## src/rtl/seq_detector_pkg.sv

```systemverilog
// -----------------------------------------------------------------------------
// seq_det_pkg
// Shared definitions for the serial pattern detector:
//   MODE_NONOVERLAP / MODE_OVERLAP : values of the runtime overlap select
//   seq_det_state_w(len)           : width of the matched-prefix state
//   seq_det_next(pattern,len,k,b)  : KMP next prefix length (len == full match)
//   seq_det_fail(pattern,len)      : longest proper prefix that is also a suffix
// The functions only run at elaboration to build the transition table.
// Pattern bit order: pattern[len-1] is the first bit expected on the wire.
// -----------------------------------------------------------------------------
package seq_det_pkg;

  localparam logic MODE_NONOVERLAP = 1'b0;
  localparam logic MODE_OVERLAP    = 1'b1;
  localparam int   MAX_LEN         = 16;

  function automatic int seq_det_state_w(input int len);
    return (len > 2) ? $clog2(len) : 1;
  endfunction

  // Next prefix length after consuming bit b from prefix length k.
  // Builds the string prefix_k . b (s[0] is the oldest bit) and returns the
  // longest m such that its last m bits equal the first m pattern bits.
  function automatic int seq_det_next(input logic [MAX_LEN-1:0] pattern,
                                      input int len, input int k, input logic b);
    logic [MAX_LEN:0] s;
    int               n;
    int               best;
    logic             ok;
    s    = '0;
    n    = k + 1;
    best = 0;
    for (int i = 0; i < MAX_LEN; i++) begin
      if (i < k) s[i] = pattern[len-1-i];
    end
    s[k] = b;
    for (int m = 1; m <= MAX_LEN; m++) begin
      if (m <= n && m <= len) begin
        ok = 1'b1;
        for (int j = 0; j < MAX_LEN; j++) begin
          if (j < m && s[n-m+j] != pattern[len-1-j]) ok = 1'b0;
        end
        if (ok) best = m;
      end
    end
    return best;
  endfunction

  // Restart point after a full match in overlapping mode.
  function automatic int seq_det_fail(input logic [MAX_LEN-1:0] pattern,
                                      input int len);
    int   best;
    logic ok;
    best = 0;
    for (int m = 1; m < MAX_LEN; m++) begin
      if (m < len) begin
        ok = 1'b1;
        for (int j = 0; j < MAX_LEN; j++) begin
          if (j < m && pattern[len-1-j] != pattern[m-1-j]) ok = 1'b0;
        end
        if (ok) best = m;
      end
    end
    return best;
  endfunction

endpackage

```

## src/rtl/seq_detector_if.sv

```systemverilog
// -----------------------------------------------------------------------------
// seq_detector_if
// Signal bundle between the stream source and the detector.
//   en      : sample enable (signal consumed only when 1)
//   clear   : synchronous clear of state, out and count (beats en)
//   signal  : serial data bit
//   overlap : 1 = overlapping detection, 0 = non-overlapping
//   out     : registered one-cycle match pulse
//   state   : matched-prefix length (debug)
//   count   : saturating match count (only with SEQ_DETECTOR_COUNT_EN)
// Handshake: no valid/ready; a bit is transferred on every rising clock edge
// where en=1 and clear=0, with no backpressure.
// Modports: master = stream source, slave = detector.
// -----------------------------------------------------------------------------
interface seq_detector_if
  import seq_det_pkg::*;
#(
  parameter int LEN   = 3,
  parameter int CNT_W = 8
);
  localparam int SW = seq_det_state_w(LEN);

  logic          en;
  logic          clear;
  logic          signal;
  logic          overlap;
  logic          out;
  logic [SW-1:0] state;

`ifdef SEQ_DETECTOR_COUNT_EN
  logic [CNT_W-1:0] count;

  modport master (output en, clear, signal, overlap, input out, state, count);
  modport slave  (input en, clear, signal, overlap, output out, state, count);
`else
  // CNT_W only shapes the counter; kept so both builds share one parameter set.
  if (CNT_W < 1) begin : g_cnt_w_unused
  end

  modport master (output en, clear, signal, overlap, input out, state);
  modport slave  (input en, clear, signal, overlap, output out, state);
`endif

endinterface

```

## src/rtl/seq_detector_table.sv

```systemverilog
// -----------------------------------------------------------------------------
// seq_det_table
// Combinational KMP transition table for a fixed pattern.
//   k_i     : current matched-prefix length
//   bit_i   : incoming serial bit
//   nxt_o   : next prefix length when this bit does not complete the pattern
//   match_o : 1 when k_i == LEN-1 and bit_i == PATTERN[0]
// Every entry is an elaboration-time constant; rows past LEN-1 are
// unreachable and tied to zero.
// -----------------------------------------------------------------------------
module seq_det_table
  import seq_det_pkg::*;
#(
  parameter int             LEN     = 3,
  parameter logic [LEN-1:0] PATTERN = 3'b101
) (
  input  logic [seq_det_state_w(LEN)-1:0] k_i,
  input  logic                            bit_i,
  output logic [seq_det_state_w(LEN)-1:0] nxt_o,
  output logic                            match_o
);
  localparam int SW   = seq_det_state_w(LEN);
  localparam int ROWS = 2 ** SW;

  logic [SW-1:0] nxt_tbl   [ROWS][2];
  logic          match_tbl [ROWS][2];

  for (genvar gk = 0; gk < ROWS; gk++) begin : g_k
    for (genvar gb = 0; gb < 2; gb++) begin : g_b
      if (gk < LEN) begin : g_live
        localparam int NXT = seq_det_next(16'(PATTERN), LEN, gk, 1'(gb));
        localparam logic M = (NXT == LEN);
        // A full match leaves the restart decision to the top level.
        localparam logic [SW-1:0] N = M ? '0 : SW'(NXT);
        assign nxt_tbl[gk][gb]   = N;
        assign match_tbl[gk][gb] = M;
      end else begin : g_dead
        assign nxt_tbl[gk][gb]   = '0;
        assign match_tbl[gk][gb] = 1'b0;
      end
    end
  end

  assign nxt_o   = nxt_tbl[k_i][bit_i];
  assign match_o = match_tbl[k_i][bit_i];

endmodule

```

## src/rtl/seq_detector.sv

```systemverilog
// -----------------------------------------------------------------------------
// seq_detector
// Serial bit-pattern detector for a compile-time pattern of LEN bits
// (PATTERN[LEN-1] arrives first) with runtime overlap select.
//   clk : rising-edge clock
//   rst : asynchronous active-high reset
//   bus : seq_detector_if slave (en, clear, signal, overlap -> out, state[, count])
// A match raises out for one cycle after the edge that sampled the last bit.
// Optional feature macro: SEQ_DETECTOR_COUNT_EN adds a CNT_W-bit saturating
// match counter on bus.count; without it no counter logic exists.
// -----------------------------------------------------------------------------
module seq_detector
  import seq_det_pkg::*;
#(
  parameter int             LEN     = 3,
  parameter logic [LEN-1:0] PATTERN = 3'b101,
  parameter int             CNT_W   = 8
) (
  input  logic          clk,
  input  logic          rst,
  seq_detector_if.slave bus
);
  localparam int SW = seq_det_state_w(LEN);
  // Prefix length kept after a match when overlapping.
  localparam logic [SW-1:0] RESTART_K = SW'(seq_det_fail(16'(PATTERN), LEN));

  logic [SW-1:0] state_q, state_d;
  logic          out_q, out_d;
  logic [SW-1:0] tbl_nxt;
  logic          tbl_match;

  seq_det_table #(
    .LEN     (LEN),
    .PATTERN (PATTERN)
  ) u_table (
    .k_i     (state_q),
    .bit_i   (bus.signal),
    .nxt_o   (tbl_nxt),
    .match_o (tbl_match)
  );

  // clear beats en; overlap only matters on the matching edge.
  always_comb begin
    state_d = state_q;
    out_d   = 1'b0;
    if (bus.clear) begin
      state_d = '0;
    end else if (bus.en) begin
      if (tbl_match) begin
        out_d = 1'b1;
        case (bus.overlap)
          MODE_OVERLAP:    state_d = RESTART_K;
          MODE_NONOVERLAP: state_d = '0;
          default:         state_d = '0;
        endcase
      end else begin
        state_d = tbl_nxt;
      end
    end
  end

`ifdef SEQ_DETECTOR_COUNT_EN
  logic [CNT_W-1:0] count_q, count_d;

  always_comb begin
    count_d = count_q;
    if (bus.clear) begin
      count_d = '0;
    end else if (bus.en && tbl_match && (count_q != {CNT_W{1'b1}})) begin
      count_d = count_q + 1'b1;
    end
  end

  always_ff @(posedge clk or posedge rst) begin
    if (rst) count_q <= '0;
    else     count_q <= count_d;
  end

  assign bus.count = count_q;
`else
  // CNT_W only shapes the counter; kept so both builds share one parameter set.
  if (CNT_W < 1) begin : g_cnt_w_unused
  end
`endif

  always_ff @(posedge clk or posedge rst) begin
    if (rst) begin
      state_q <= '0;
      out_q   <= 1'b0;
    end else begin
      state_q <= state_d;
      out_q   <= out_d;
    end
  end

  assign bus.out   = out_q;
  assign bus.state = state_q;

endmodule

```

## src/flat_wrapper.sv

```systemverilog
// flat-port wrapper written by rule: the top's interface ports become plain ports
module seq_detector_flat import seq_det_pkg::*;
#(
  parameter int             LEN     = 3,
  parameter logic [LEN-1:0] PATTERN = 3'b101,
  parameter int             CNT_W   = 8
)
  (clk, rst, bus_en, bus_clear, bus_signal, bus_overlap, bus_out, bus_state);
  seq_detector_if #(.LEN(LEN), .CNT_W(CNT_W)) bus_i ();
  input  logic clk;
  input  logic rst;
  input wire logic [$bits(bus_i.en)-1:0] bus_en;
  input wire logic [$bits(bus_i.clear)-1:0] bus_clear;
  input wire logic [$bits(bus_i.signal)-1:0] bus_signal;
  input wire logic [$bits(bus_i.overlap)-1:0] bus_overlap;
  output wire logic [$bits(bus_i.out)-1:0] bus_out;
  output wire logic [$bits(bus_i.state)-1:0] bus_state;
  assign bus_i.en = bus_en;
  assign bus_i.clear = bus_clear;
  assign bus_i.signal = bus_signal;
  assign bus_i.overlap = bus_overlap;
  assign bus_out = bus_i.out;
  assign bus_state = bus_i.state;
  seq_detector #(.LEN(LEN), .PATTERN(PATTERN), .CNT_W(CNT_W)) u_core (.clk(clk), .rst(rst), .bus(bus_i));
endmodule
```

## config.mk

```make
export PLATFORM = asap7
export DESIGN_NAME = seq_detector_flat
export DESIGN_NICKNAME = d
export VERILOG_FILES = /design/src/rtl/seq_detector_pkg.sv /design/src/rtl/seq_detector_if.sv /design/src/rtl/seq_detector_table.sv /design/src/rtl/seq_detector.sv /design/src/flat_wrapper.sv
export SDC_FILE = /design/constraint.sdc
export NUM_CORES = 1
export LEC_CHECK = 0
export BUFFER_PORTS_ARGS = -buffer_cell BUFx3_ASAP7_75t_R
export CAP_MARGIN = 20
export CORE_AREA = 1 1 5.1 5.3
export CORNER = TC
export DETAILED_ROUTE_END_ITERATION = 12
export DIE_AREA = 0 0 6.1 6.3
export PLACE_DENSITY = 0.42
export SETUP_SLACK_MARGIN = 50.0
export SYNTH_ARGS = -nofsm -noshare
export SYNTH_HDL_FRONTEND = slang
export SYNTH_SLANG_ARGS = --single-unit
```

## constraint.sdc

```tcl
# times in ps, capacitances in fF
create_clock -name clk -period 180 [get_ports clk]
set_input_delay 36 -clock clk [delete_from_list [all_inputs] [get_ports clk]]
set_output_delay 36 -clock clk [all_outputs]
set_load 10 [all_outputs]
```

==> Word-level counts from Yosys, hierarchy flattened <==
Index checks and enable logic that the tools add are counted.
{ "classes": {"reduce_logical": 1, "n_mux": 19, "magnitude_cmp": 2, "n_bitwise": 3} }
{ "ops": {"columns": ["operator", "n"], "rows": [
  ["$mux 2", 8],
  ["$bmux 4 s2", 1],
  ["$mux 4", 2],
  ["$mux 1", 6],
  ["$bmux 2 s2", 1],
  ["$pmux 2 s2", 1],
  ["$ge 3x3->1 const B", 1],
  ["$not 2->3", 1],
  ["$ge 2x2->1 const B", 1],
  ["$not 1->2", 1],
  ["$reduce_bool 2->1", 1],
  ["$not 1->1", 1]
]} }
{ "totals": {"input_bits": 6, "out_inout_bits": 3, "wordCells": 27, "ff_bits": 3} }

==> Longest topological paths before layout <==
Gate-level depths: netlist (run 1).
{ "logic_depth": {"depth_word": 10, "depth_mapped": 3, "ltp_nobuf": 3} }

==> By module <==
A second synthesis (run 1) with hierarchy kept.
{ "unflattened": {"cells_unflattened": 25, "area_unflattened_um2": 2.683} }
{ "by_module_without_submodules": {"columns": ["mod", "area_per_inst_um2", "n_inst", "seq_area_each_um2", "cells_each"], "rows": [
  ["seq_detector", 2.245, 1, 1.137, 19],
  ["seq_det_table", 0.437, 1, 0.000, 6]
]} }

==> Worst setup path after synthesis (run 1) <==
Ideal clock, no wire load.
{ "synth_path": {"path_kind": "register to register", "startpoint": "register u_core.state_q[0], in the netlist u_core.bus.state[0]", "endpoint": "register u_core.state_q[0], in the netlist u_core.bus.state[0]", "synth_period_minus_slack_ps": 172.8, "path_slack_ps": 7.2, "setup_ps": 21.9, "n_path_buf": 0, "stages_incl_launch_ff": 3, "required_ps": 158.1, "t_arrival_ps": 150.9, "path_cell_list": "DFFASRHQNx1 INVx1 AO32x1"} }
{ "synth_between": {"elab_chain_len": 10, "elab_cells_between_ends": 16, "cone_classes": "mux (15); bitwise (1)"} }
{ "synth_lines": {"columns": ["item", "line_no", "rtl"], "rows": [
  ["from (decl)", "seq_detector.sv:27", "logic [SW-1:0] state_q, state_d;"],
  ["from (signal assigned)", "seq_detector.sv:91", "state_q <= state_d;"],
  ["$not 2->3 (not written as such) *", "seq_detector_table.sv:44, seq_detector_table.sv:45", null],
  ["$bmux 4 s2 / $bmux 2 s2 (equally long branches)", "seq_detector_table.sv:44, seq_detector_table.sv:45", null],
  ["$mux 4 (not written as such) / $mux 2 (equally long branches) (2 in a row)", "seq_detector_table.sv:44, seq_detector_table.sv:45", null],
  ["$mux 2 (not written as such) / $mux 1 (equally long branches) (3 in a row)", "seq_detector_table.sv:44, seq_detector_table.sv:45", null],
  ["$mux 2 *", "seq_detector.sv:49", "if (tbl_match) begin"],
  ["$mux 2 *", "seq_detector.sv:48", "end else if (bus.en) begin"],
  ["$mux 2 *", "seq_detector.sv:46", "if (bus.clear) begin"]
]} }
Every way passes the cells marked *; elsewhere a longest branch is shown, timed or not. The select of a mux whose other input is x is not followed.
A chain may end at the register's enable or synchronous reset.

==> Worst setup path in the final report (run 1) <==
{ "layout_path": {"startpoint": "register u_core.state_q[1], in the netlist u_core.bus.state[1]", "endpoint": "output bus_state[1]"} }
{ "layout_rtl": {"columns": ["item", "line_no", "rtl"], "rows": [
  ["to (decl)", "flat_wrapper.sv:17", "output wire logic [$bits(bus_i.state)-1:0] bus_state;"]
]} }
No word-level cell between the ends.

==> results of run 1 <==
==> synthesized netlist by cell type <==
cell type,instances
AO21x1,1
OR2x4,1
AND3x1,1
TIEHIx1,1
INVx4,1
DFFASRHQNx1,3
AO32x1,1
INVx1,5
AOI21x1,1
AND5x1,1
OR4x1,1
==> registers in the layout, summed over array words and instances, names as in the netlist <==
register          cells
u_core.bus.state      2
u_core.bus.out        1
==> power by group <==
group          internal (µW)  switching [µW]
Combinational           4.92            5.56
Clock                   22.1            10.5
Sequential              12.3           0.534
Total                   39.3            16.6
==> worst min-delay path by stage <==
stage          from                       end  slack (ps)  cells after the start
3_5_place_dp    rst  u_core.bus.out$_DFF_PP0_          38                      2
5_1_grt         rst  u_core.bus.out$_DFF_PP0_         0.2                      2
4_1_cts         rst  u_core.bus.out$_DFF_PP0_         0.8                      2
2_1_floorplan   rst  u_core.bus.out$_DFF_PP0_          22                      1
6_report        rst  u_core.bus.out$_DFF_PP0_         0.3                      2
3_3_place_gp    rst  u_core.bus.out$_DFF_PP0_          38                      2
==> layer usage <==
layer	wire, µm	vias up	GRT usage
M7	0	-	0
M6	0	0	0
M5	1	0	0.0131
M4	10	1	0.0229
M3	24	13	0.0350
M2	20	112	0.0348
M1	-	83	-
==> cells in the final DEF, fill, tap and decap left out, drive strengths merged <==
cell | Yosys | layout
OR2 | 1 | 1
INV | 6 | 6
TIEHI | 1 | 3
BUF | 0 | 14
AND3 | 1 | 1
AND5 | 1 | 1
OR4 | 1 | 1
AO21 | 1 | 1
AOI21 | 1 | 1
AO32 | 1 | 1
DFFASRHQN | 3 | 3
==> kinds of logic after synthesis <==
logic type             Yosys count  synth area share
buffers and inverters            6             0.137
and+or+nand+nor                  4             0.190
AOI/OAI and AO/OA                3             0.144
DFF                              3             0.510
other                            1            0.0196
==> critical path, delay by kind of cell (launching register included) <==
family                 cells  cell delay, ps
flip-flops                 1              71
buffers and inverters      2              39
==> repair_timing <==
| item | CTS | global route |
|---|---|---|
| gates cloned | 0 | 0 |
| gates resized for setup | 6 | 0 |
| endpoints found under the setup margin | 6 | 6 |
| pin swaps | 2 | 1 |
| setup buffers | 2 | 0 |
==> layout make-up <==
cell class	instances	share of cell area
inverter	6	0.0735
clock buffer	4	0.0639
sequential	3	0.249
tap	30	0.192
multi-input combinational	7	0.163
timing repair buffer	10	0.230
tie	3	0.0288
==> stage by stage <==
stage / cells / setup TNS [ps] / worst slack [ps]
floorplan: 19 / 0 / 16.6
global placement: 57 / 0 / 28.0
detailed placement: 57 / 0 / 24.2
CTS: 63 / -1.75 / -1.75
global route: 63 / -5.71 / -5.15
finish: 63 / -1.40 / -1.40
==> flow_metrics.tcl, run 1 <==
set metrics [dict create \
    ys_ff_latch 3 \
    syn_area_um2 2.23 \
    hold_viol 0 \
    clock_skew_ps 1.64 \
    area_growth_pct 105 \
    critPathMaxStageDelay_ps 71 \
    slew_violations 0 \
    grt_max_degree 5 \
    routed_wl_um 57 \
    syn_inst 17 \
    postSynthAreaPerCell_um2 0.131 \
    tightest_slew_ps 44.0 \
    antennaDiodeCount 0 \
    status "finished with violations" \
    ir_drop_v 0.00339 \
    num_vias 209 \
    min_path_type "in -> async" \
    drt_iter0_markers 0 \
    fill_cells 91 \
    critPathRequiredTime_ps 144 \
    ys_seq_area_frac 0.510 \
    crit_chain "INVx4 > BUFx6f" \
    slowest_stage "DFFASRHQNx1" \
    drtAntennaViolNets 0 \
    cts_tree "built" \
    holdWs_ps 0.327 \
    drc 0 \
    worstSetupEndpoint "bus_state[1]" \
    placed_area_um2 3.92 \
    rsz0062_at_grt "true" \
    slew_headroom 0.862 \
    cts_hold_buf 0 \
    synth_top_area_cell "DFFASRHQNx1" \
    clk_path_buf_depth 2 \
    leakagePower_uw 0.00383 \
    p_per_area_nw_per_um2 12200 \
    synth-warning-count 1 \
    violations "negative setup slack" \
    fin_ws_ps -1.40 \
    r2r_start "u_core.bus.state[0]$_DFFE_PP0P_" \
    dp_hpwl_um 45.3 \
    setup_viol 1 \
    nets 40 \
    start_kind "flip-flop" \
    fin_area_um2 4.56 \
    path_clk_slew_ps 10 \
    avgRoutedWirePerCell_um 0.905 \
    synth_top_area_share 0.510 \
    track_usage 0.0210 \
    reg2reg_depth 3 \
    timing.final.crit_share 1.01 \
    htreeDepth 1 \
    worstPathArrival_ps 145 \
    core_um2 16.4 \
    clk_latency_ps 34 \
    cts_buffers 3 \
    drtPass1Iterations 1 \
    port_buffers 8 \
    power_uw 55.9 \
    r2r-end "u_core.bus.state[1]$_DFFE_PP0P_" \
    grt_remaining_overflow 0 \
    ctsRootBufferMaster "BUFx2" \
    place_congestion 0.474 \
    regToRegSetupSlack_ps 16 \
    multi_input_area_um2 0.744 \
    critical_path_class "reg -> out" \
    synth_cell_types 11 \
    grt_pass1_wl_um 90 \
    cp_max_fo 3 \
    finalCriticalPeriod_ps 181 \
    seqCellArea_um2 1.14 \
    placementRows 15 \
    grt_pass1_vias 225 \
    num_io_pins 9 \
    final_layout_size_suffix_gt1_frac 0.545 \
    final_util 0.278 \
    die_h_um 6.30 \
    setup.worst_path.end_class "output port" \
    vias_per_cell 3.32 \
    yosys-top-cells-area "DFFASRHQNx1 (51%), INVx1 (9.8%), AND5x1 (5.2%)" \
    start_util 0.136 \
    dieWidth_um 6.10 \
    die_area_um2 38.4 \
    startpoint "u_core.bus.state[1]$_DFFE_PP0P_" \
    fmax_ghz 5.51 \
    cts_num_sinks 3 \
    max_cap_viol_count 0 \
]
Note: power is estimated with default switching activity, not from simulation.
==> run 2, diff against run 1 <==
ABC_AREA = 1   (was default)
CORE_AREA = 1.5 1.5 5.6 5.8   (was 1 1 5.1 5.3)
DIE_AREA = 0 0 7.1 7.3   (was 0 0 6.1 6.3)
PLACE_DENSITY = 0.45   (was 0.42)
==> run 2 against run 1 <==
The run now ends clean. Via count is 27% higher. Core utilization is 6.2 points higher. Register-to-register slack improved by 6 ps. Synthesized area rose by 24%. Fmax increased by 1.4%. Setup slack improved by 2.4 ps. Clock skew increased by 0.23 ps. Die area increased by 35%.
==> flow_metrics.tcl, run 2 <==
set metrics [dict create \
    status "finished, final reports clean" \
    fill_cells 89 \
    port_buffers 8 \
    core_um2 16.4 \
    tightest_slew_ps 39.0 \
    fin_area_um2 5.58 \
    fmax_ghz 5.59 \
    critPathRequiredTime_ps 144 \
    synth_cell_types 11 \
    drt_iter0_markers 0 \
    grt_pass1_vias 273 \
    synth_async_sr_flop_share 1.00 \
    final_layout_size_suffix_gt1_frac 0.600 \
    p_sw_frac 0.327 \
    dieWidth_um 7.10 \
    cts_buffers 3 \
    path_clk_slew_ps 11 \
    area_growth_pct 102 \
    leakagePower_uw 0.00509 \
    track_usage 0.0193 \
    critical_path_class "reg -> out" \
    place_congestion 0.457 \
    clk_path_buf_depth 2 \
    mostFrequentLayoutCells "BUFx3 (8), BUFx6f (5), BUFx2 (4)" \
    ys_ff_latch 3 \
    min_path_type "in -> async" \
    slew_headroom 0.878 \
    fin_cells 70 \
    synth_top_area_cell "DFFASRHQNx1" \
    grt_pass1_wl_um 111 \
    timing.final.crit_share 0.994 \
    routed_wl_um 70 \
    switchingPower_uw 20.3 \
    ys_seq_area_frac 0.411 \
    synth.cells.most_frequent "NAND2x1 (4), DFFASRHQNx1 (3), OAI21x1 (3)" \
    cts_tree "built" \
    finalCriticalPeriod_ps 179 \
    hold_viol 0 \
    p_per_area_nw_per_um2 11100 \
    syn_area_um2 2.77 \
    synth_ff_type "DFFASRHQNx1" \
    finalSetupTns_ps 0 \
    r2r_start "u_core.bus.state[1]$_DFFE_PP0P_" \
    placementRows 15 \
    slowest_stage "DFFASRHQNx1" \
    die_area_um2 51.8 \
    start_kind "flip-flop" \
    die_h_um 7.30 \
    fin_ws_ps 1.02 \
    num_vias 265 \
    setup_viol 0 \
    max_cap_viol_count 0 \
    start_util 0.169 \
    clkPwrFrac 0.526 \
    crit_chain "INVx3 > BUFx6f" \
    clk_latency_ps 34 \
    critPathMaxStageDelay_ps 68 \
    avgRoutedWirePerCell_um 1.00 \
    ir_drop_v 0.00151 \
    synth-warning-count 1 \
    multi_input_area_um2 1.41 \
    cts_hold_buf 0 \
    drtPass1Iterations 1 \
    final_util 0.340 \
    placed_cells 62 \
    cts_num_sinks 3 \
    regToRegSetupSlack_ps 22 \
    drc 0 \
    vias_per_cell 3.79 \
    synth_top_area_share 0.411 \
    postSynthAreaPerCell_um2 0.132 \
    dp_hpwl_um 51.9 \
    slew_violations 0 \
    worstPathArrival_ps 143 \
    rsz0062_at_grt "true" \
    grt_remaining_overflow 0 \
    p_comb_frac 0.264 \
    seqCellArea_um2 1.14 \
    clock_skew_ps 1.88 \
    synth.most_common_cell "NAND2x1" \
    r2r-end "u_core.bus.out$_DFF_PP0_" \
    num_io_pins 9 \
    htreeDepth 1 \
    antennaDiodeCount 0 \
    place_ws_ps 20.0 \
    syn_inst 21 \
    layout_commonest_cell "BUFx3" \
    drtAntennaViolNets 0 \
    largest_reg_flops 2 \
    placed_area_um2 4.53 \
    yosys-top-cells-area "DFFASRHQNx1 (41%), NAND2x1 (13%), OAI21x1 (13%)" \
    setup.worst_path.end_class "output port" \
    nets 47 \
    ctsRootBufferMaster "BUFx2" \
    reg2reg_depth 5 \
    cp_max_fo 2 \
    power.sequential.fraction 0.210 \
    grt_max_degree 5 \
    p_int_uw 41.7 \
]
run 2: changes by cell type after synthesis, sizes merged:
| cell | previous run | this run |
|---|---|---|
| OR2 | 1 | 0 |
| AO21 | 1 | 0 |
| AND3 | 1 | 0 |
| AND5 | 1 | 0 |
| NOR2 | 0 | 3 |
| NAND3 | 0 | 1 |
| AO32 | 1 | 0 |
| INV | 6 | 5 |
| OAI21 | 0 | 3 |
| NAND2 | 0 | 4 |
| OR4 | 1 | 0 |
run 2: power by group through the flow:
stage               Sequential (µW)  Clock (µW)  Combinational (µW)
finish                         13.1        32.7                16.4
global route                   13.1        34.2                16.9
CTS                            13.0        32.9                15.9
detailed placement             13.5           0                12.3
global placement               13.4           0                12.2
floorplan                      13.5           0                6.57
run 2: logic make-up after synthesis:
family	Yosys count	share of synthesized area
AOI/OAI and AO/OA	4	0.168
buffers and inverters	5	0.105
other	1	0.0158
DFF	3	0.411
and+or+nand+nor	8	0.300
run 2: repair_timing:
item                                    4_1_cts  5_1_grt
pin swaps                                     3        0
gates cloned                                  0        0
resized for setup                             9        1
endpoints found under the setup margin        5        6
setup buffers                                 3        1
run 2: worst max path at each step:
| stage | endpoint | depth (start not counted) | from |
|---|---|---|---|
| 6_report | bus_state[1] | 2 | u_core.bus.state[1]$_DFFE_PP0P_ |
| 5_1_grt | bus_state[1] | 2 | u_core.bus.state[1]$_DFFE_PP0P_ |
| 4_1_cts | bus_state[1] | 2 | u_core.bus.state[1]$_DFFE_PP0P_ |
| 3_5_place_dp | bus_state[0] | 2 | u_core.bus.state[0]$_DFFE_PP0P_ |
| 3_3_place_gp | bus_state[0] | 2 | u_core.bus.state[0]$_DFFE_PP0P_ |
| 2_1_floorplan | u_core.bus.state[1]$_DFFE_PP0P_ | 3 | u_core.bus.state[1]$_DFFE_PP0P_ |
run 2: critical path: cells and delay by family (launching register included):
kind	cells	cell delay [ps]
buffers and inverters	2	39
DFF	1	68
run 2: metrics by stage:
stage	hold slack, ps	power, µW
6_report	2.54	62.1
5_1_grt	2.03	64.1
4_1_cts	2.53	61.8
3_5_place_dp	39.9	25.8
3_3_place_gp	39.3	25.7
2_1_floorplan	21.5	20.1
run 2: routing by layer:
| metal | track usage | wire [µm] | vias to the layer above |
|---|---|---|---|
| M7 | 0 | 0 | - |
| M6 | 0 | 0 | 0 |
| M5 | 0.0271 | 10 | 0 |
| M4 | 0.00324 | 1 | 10 |
| M3 | 0.0410 | 38 | 16 |
| M2 | 0.0246 | 21 | 143 |
| M1 | - | - | 96 |
run 2: cell type report:
cell class                 instances  area share
timing repair buffer              13       0.256
multi-input combinational         12       0.253
sequential                         3       0.204
tap                               30       0.157
inverter                           5      0.0548
clock buffer                       4      0.0522
tie                                3      0.0235
==> run 3, diff against run 2 <==
ABC_AREA = 0   (was 1)
CELL_PAD_IN_SITES_DETAIL_PLACEMENT = 0   (was default)
CELL_PAD_IN_SITES_GLOBAL_PLACEMENT = 1   (was default)
PLACE_DENSITY = 0.48   (was 0.45)
==> run 3 against run 2 <==
The run now ends with negative setup slack unresolved. Clock skew is 0.78 ps lower. Total power is 10% lower. Clock power fell by 2%. Design area is 15% lower. Combinational power down 34%. Register-to-register slack got worse by 12 ps. Wire length fell by 17%. Sequential share of layout area increased by 3.6 points. Count of clock-buffer cells in the layout stayed put.
==> flow_metrics.tcl, run 3 (synthesized netlist as in run 1, its figures left out) <==
set metrics [dict create \
    timing.final.crit_share 1.01 \
    htreeDepth 1 \
    p_comb_frac 0.193 \
    leakagePower_uw 0.00390 \
    start_util 0.136 \
    fin_ws_ps -1.90 \
    grt_pass1_wl_um 91 \
    drtPass1Iterations 2 \
    avgRoutedWirePerCell_um 0.921 \
    min_path_type "in -> async" \
    critical_path_class "reg -> out" \
    clk_latency_ps 34 \
    fill_cells 83 \
    core_um2 16.4 \
    switchingPower_uw 16.4 \
    clkPwrFrac 0.577 \
    max_cap_viol_count 0 \
    final_layout_size_suffix_gt1_frac 0.576 \
    fmax_ghz 5.50 \
    cts_tree "built" \
    area_growth_pct 112 \
    ir_drop_v 0.00262 \
    dieWidth_um 7.10 \
    num_io_pins 9 \
    cts_buffers 3 \
    slew_headroom 0.850 \
    die_area_um2 51.8 \
    worstPathArrival_ps 146 \
    drt_iter0_markers 5 \
    critPathRequiredTime_ps 144 \
    p_per_area_nw_per_um2 11800 \
    track_usage 0.0159 \
    clock_skew_ps 1.10 \
    nets 40 \
    num_vias 202 \
    grt_max_degree 5 \
    hold_viol 0 \
    clk_path_buf_depth 2 \
    layout_commonest_cell "BUFx3" \
    grt_remaining_overflow 0 \
    start_kind "flip-flop" \
    violations "negative setup slack" \
    ctsRootBufferMaster "BUFx2" \
    place_ws_ps 27.4 \
    p_sw_frac 0.294 \
    place_congestion 0.457 \
    drc 0 \
    setup.worst_path.end_class "output port" \
    cp_max_fo 3 \
    path_clk_slew_ps 9 \
    antennaDiodeCount 0 \
    routed_wl_um 58 \
    finalCriticalPeriod_ps 182 \
    p_int_uw 39.3 \
    dp_hpwl_um 45 \
    status "finished with violations" \
    tightest_slew_ps 48.0 \
    setup_viol 1 \
    fin_area_um2 4.74 \
    placed_area_um2 3.92 \
    vias_per_cell 3.21 \
    rsz0062_at_grt "true" \
    drtAntennaViolNets 0 \
    power.sequential.fraction 0.230 \
    mostFrequentLayoutCells "BUFx3 (7), BUFx2 (4)" \
    placementRows 15 \
    die_h_um 7.30 \
    slew_violations 0 \
    largest_reg_flops 2 \
    cts_num_sinks 3 \
    port_buffers 8 \
    finalSetupTns_ps -1.90 \
    grt_pass1_vias 234 \
]
==> run 3: cell count changes in the layout (fill, tap and decap cells not counted), sizes merged <==
cell,delta
INV,+1
OR2,+1
AO21,+1
BUF,-3
AND3,+1
AO32,+1
NAND2,-4
NAND3,-1
OAI21,-3
NOR2,-3
OR4,+1
AND5,+1
==> run 3: path summary, 6_finish.rpt <==
kind | from | endpoint | slack, ps | cells after the start
setup reg to reg | u_core.bus.state[1]$_DFFE_PP0P_ | u_core.bus.state[1]$_DFFE_PP0P_ | 10 | 4
max in group asynchronous | rst | u_core.bus.state[0]$_DFFE_PP0P_ | 165 | 2
setup / recovery | u_core.bus.state[1]$_DFFE_PP0P_ | bus_state[1] | -2 | 2
min in group clk | bus_clear | u_core.bus.state[1]$_DFFE_PP0P_ | 11 | 2
hold reg to reg | u_core.bus.state[0]$_DFFE_PP0P_ | u_core.bus.state[0]$_DFFE_PP0P_ | 84 | 2
hold / removal | rst | u_core.bus.out$_DFF_PP0_ | 1 | 2
==> run 3: per-layer routing <==
metal,GRT usage,wire (µm)
M7,0,0
M5,0.0314,13
M3,0.0265,24
M6,0,0
M2,0.0211,17
M4,0.00243,2
==> run 3: power groups by stage <==
stage,clock network [µW],registers (µW),logic (µW)
4_1_cts,32.5,12.8,10.7
3_5_place_dp,0,13.2,8.80
3_3_place_gp,0,13.2,8.80
6_report,32.1,12.8,10.8
5_1_grt,33.9,12.8,11.1
2_1_floorplan,0,13.1,4.66
==> run 3: worst max-delay path: stages, from the launching register on <==
cell and delay [ps]:
DFFASRHQNx1 73, INVx4 14, BUFx6f 23
==> run 3: timing repair <==
| item | CTS | global route |
|---|---|---|
| gates resized for setup | 7 | 0 |
| pin swaps | 4 | 0 |
| setup endpoints to repair | 6 | 6 |
| hold buffers | 0 | 0 |
| setup buffers | 2 | 0 |
==> run 3: per-stage QoR <==
stage	power, µW	hold slack (ps)	util	instances
3_5_place_dp	22.0	38.0	0.239	57
3_3_place_gp	22.0	37.8	0.239	57
2_1_floorplan	17.7	21.5	-	19
4_1_cts	56.0	1.03	0.289	63
6_report	55.7	1.50	0.289	63
5_1_grt	57.9	1.14	0.289	63
==> run 3: final cells by class <==
type	count	area [µm²]	area share
Sequential cell	3	1.14	0.240
Timing Repair Buffer	10	1.05	0.222
Multi-Input combinational cell	7	0.919	0.194
Tap cell	30	0.875	0.185
Inverter	6	0.335	0.0708
Clock buffer	4	0.292	0.0615
Tie cell	3	0.131	0.0277
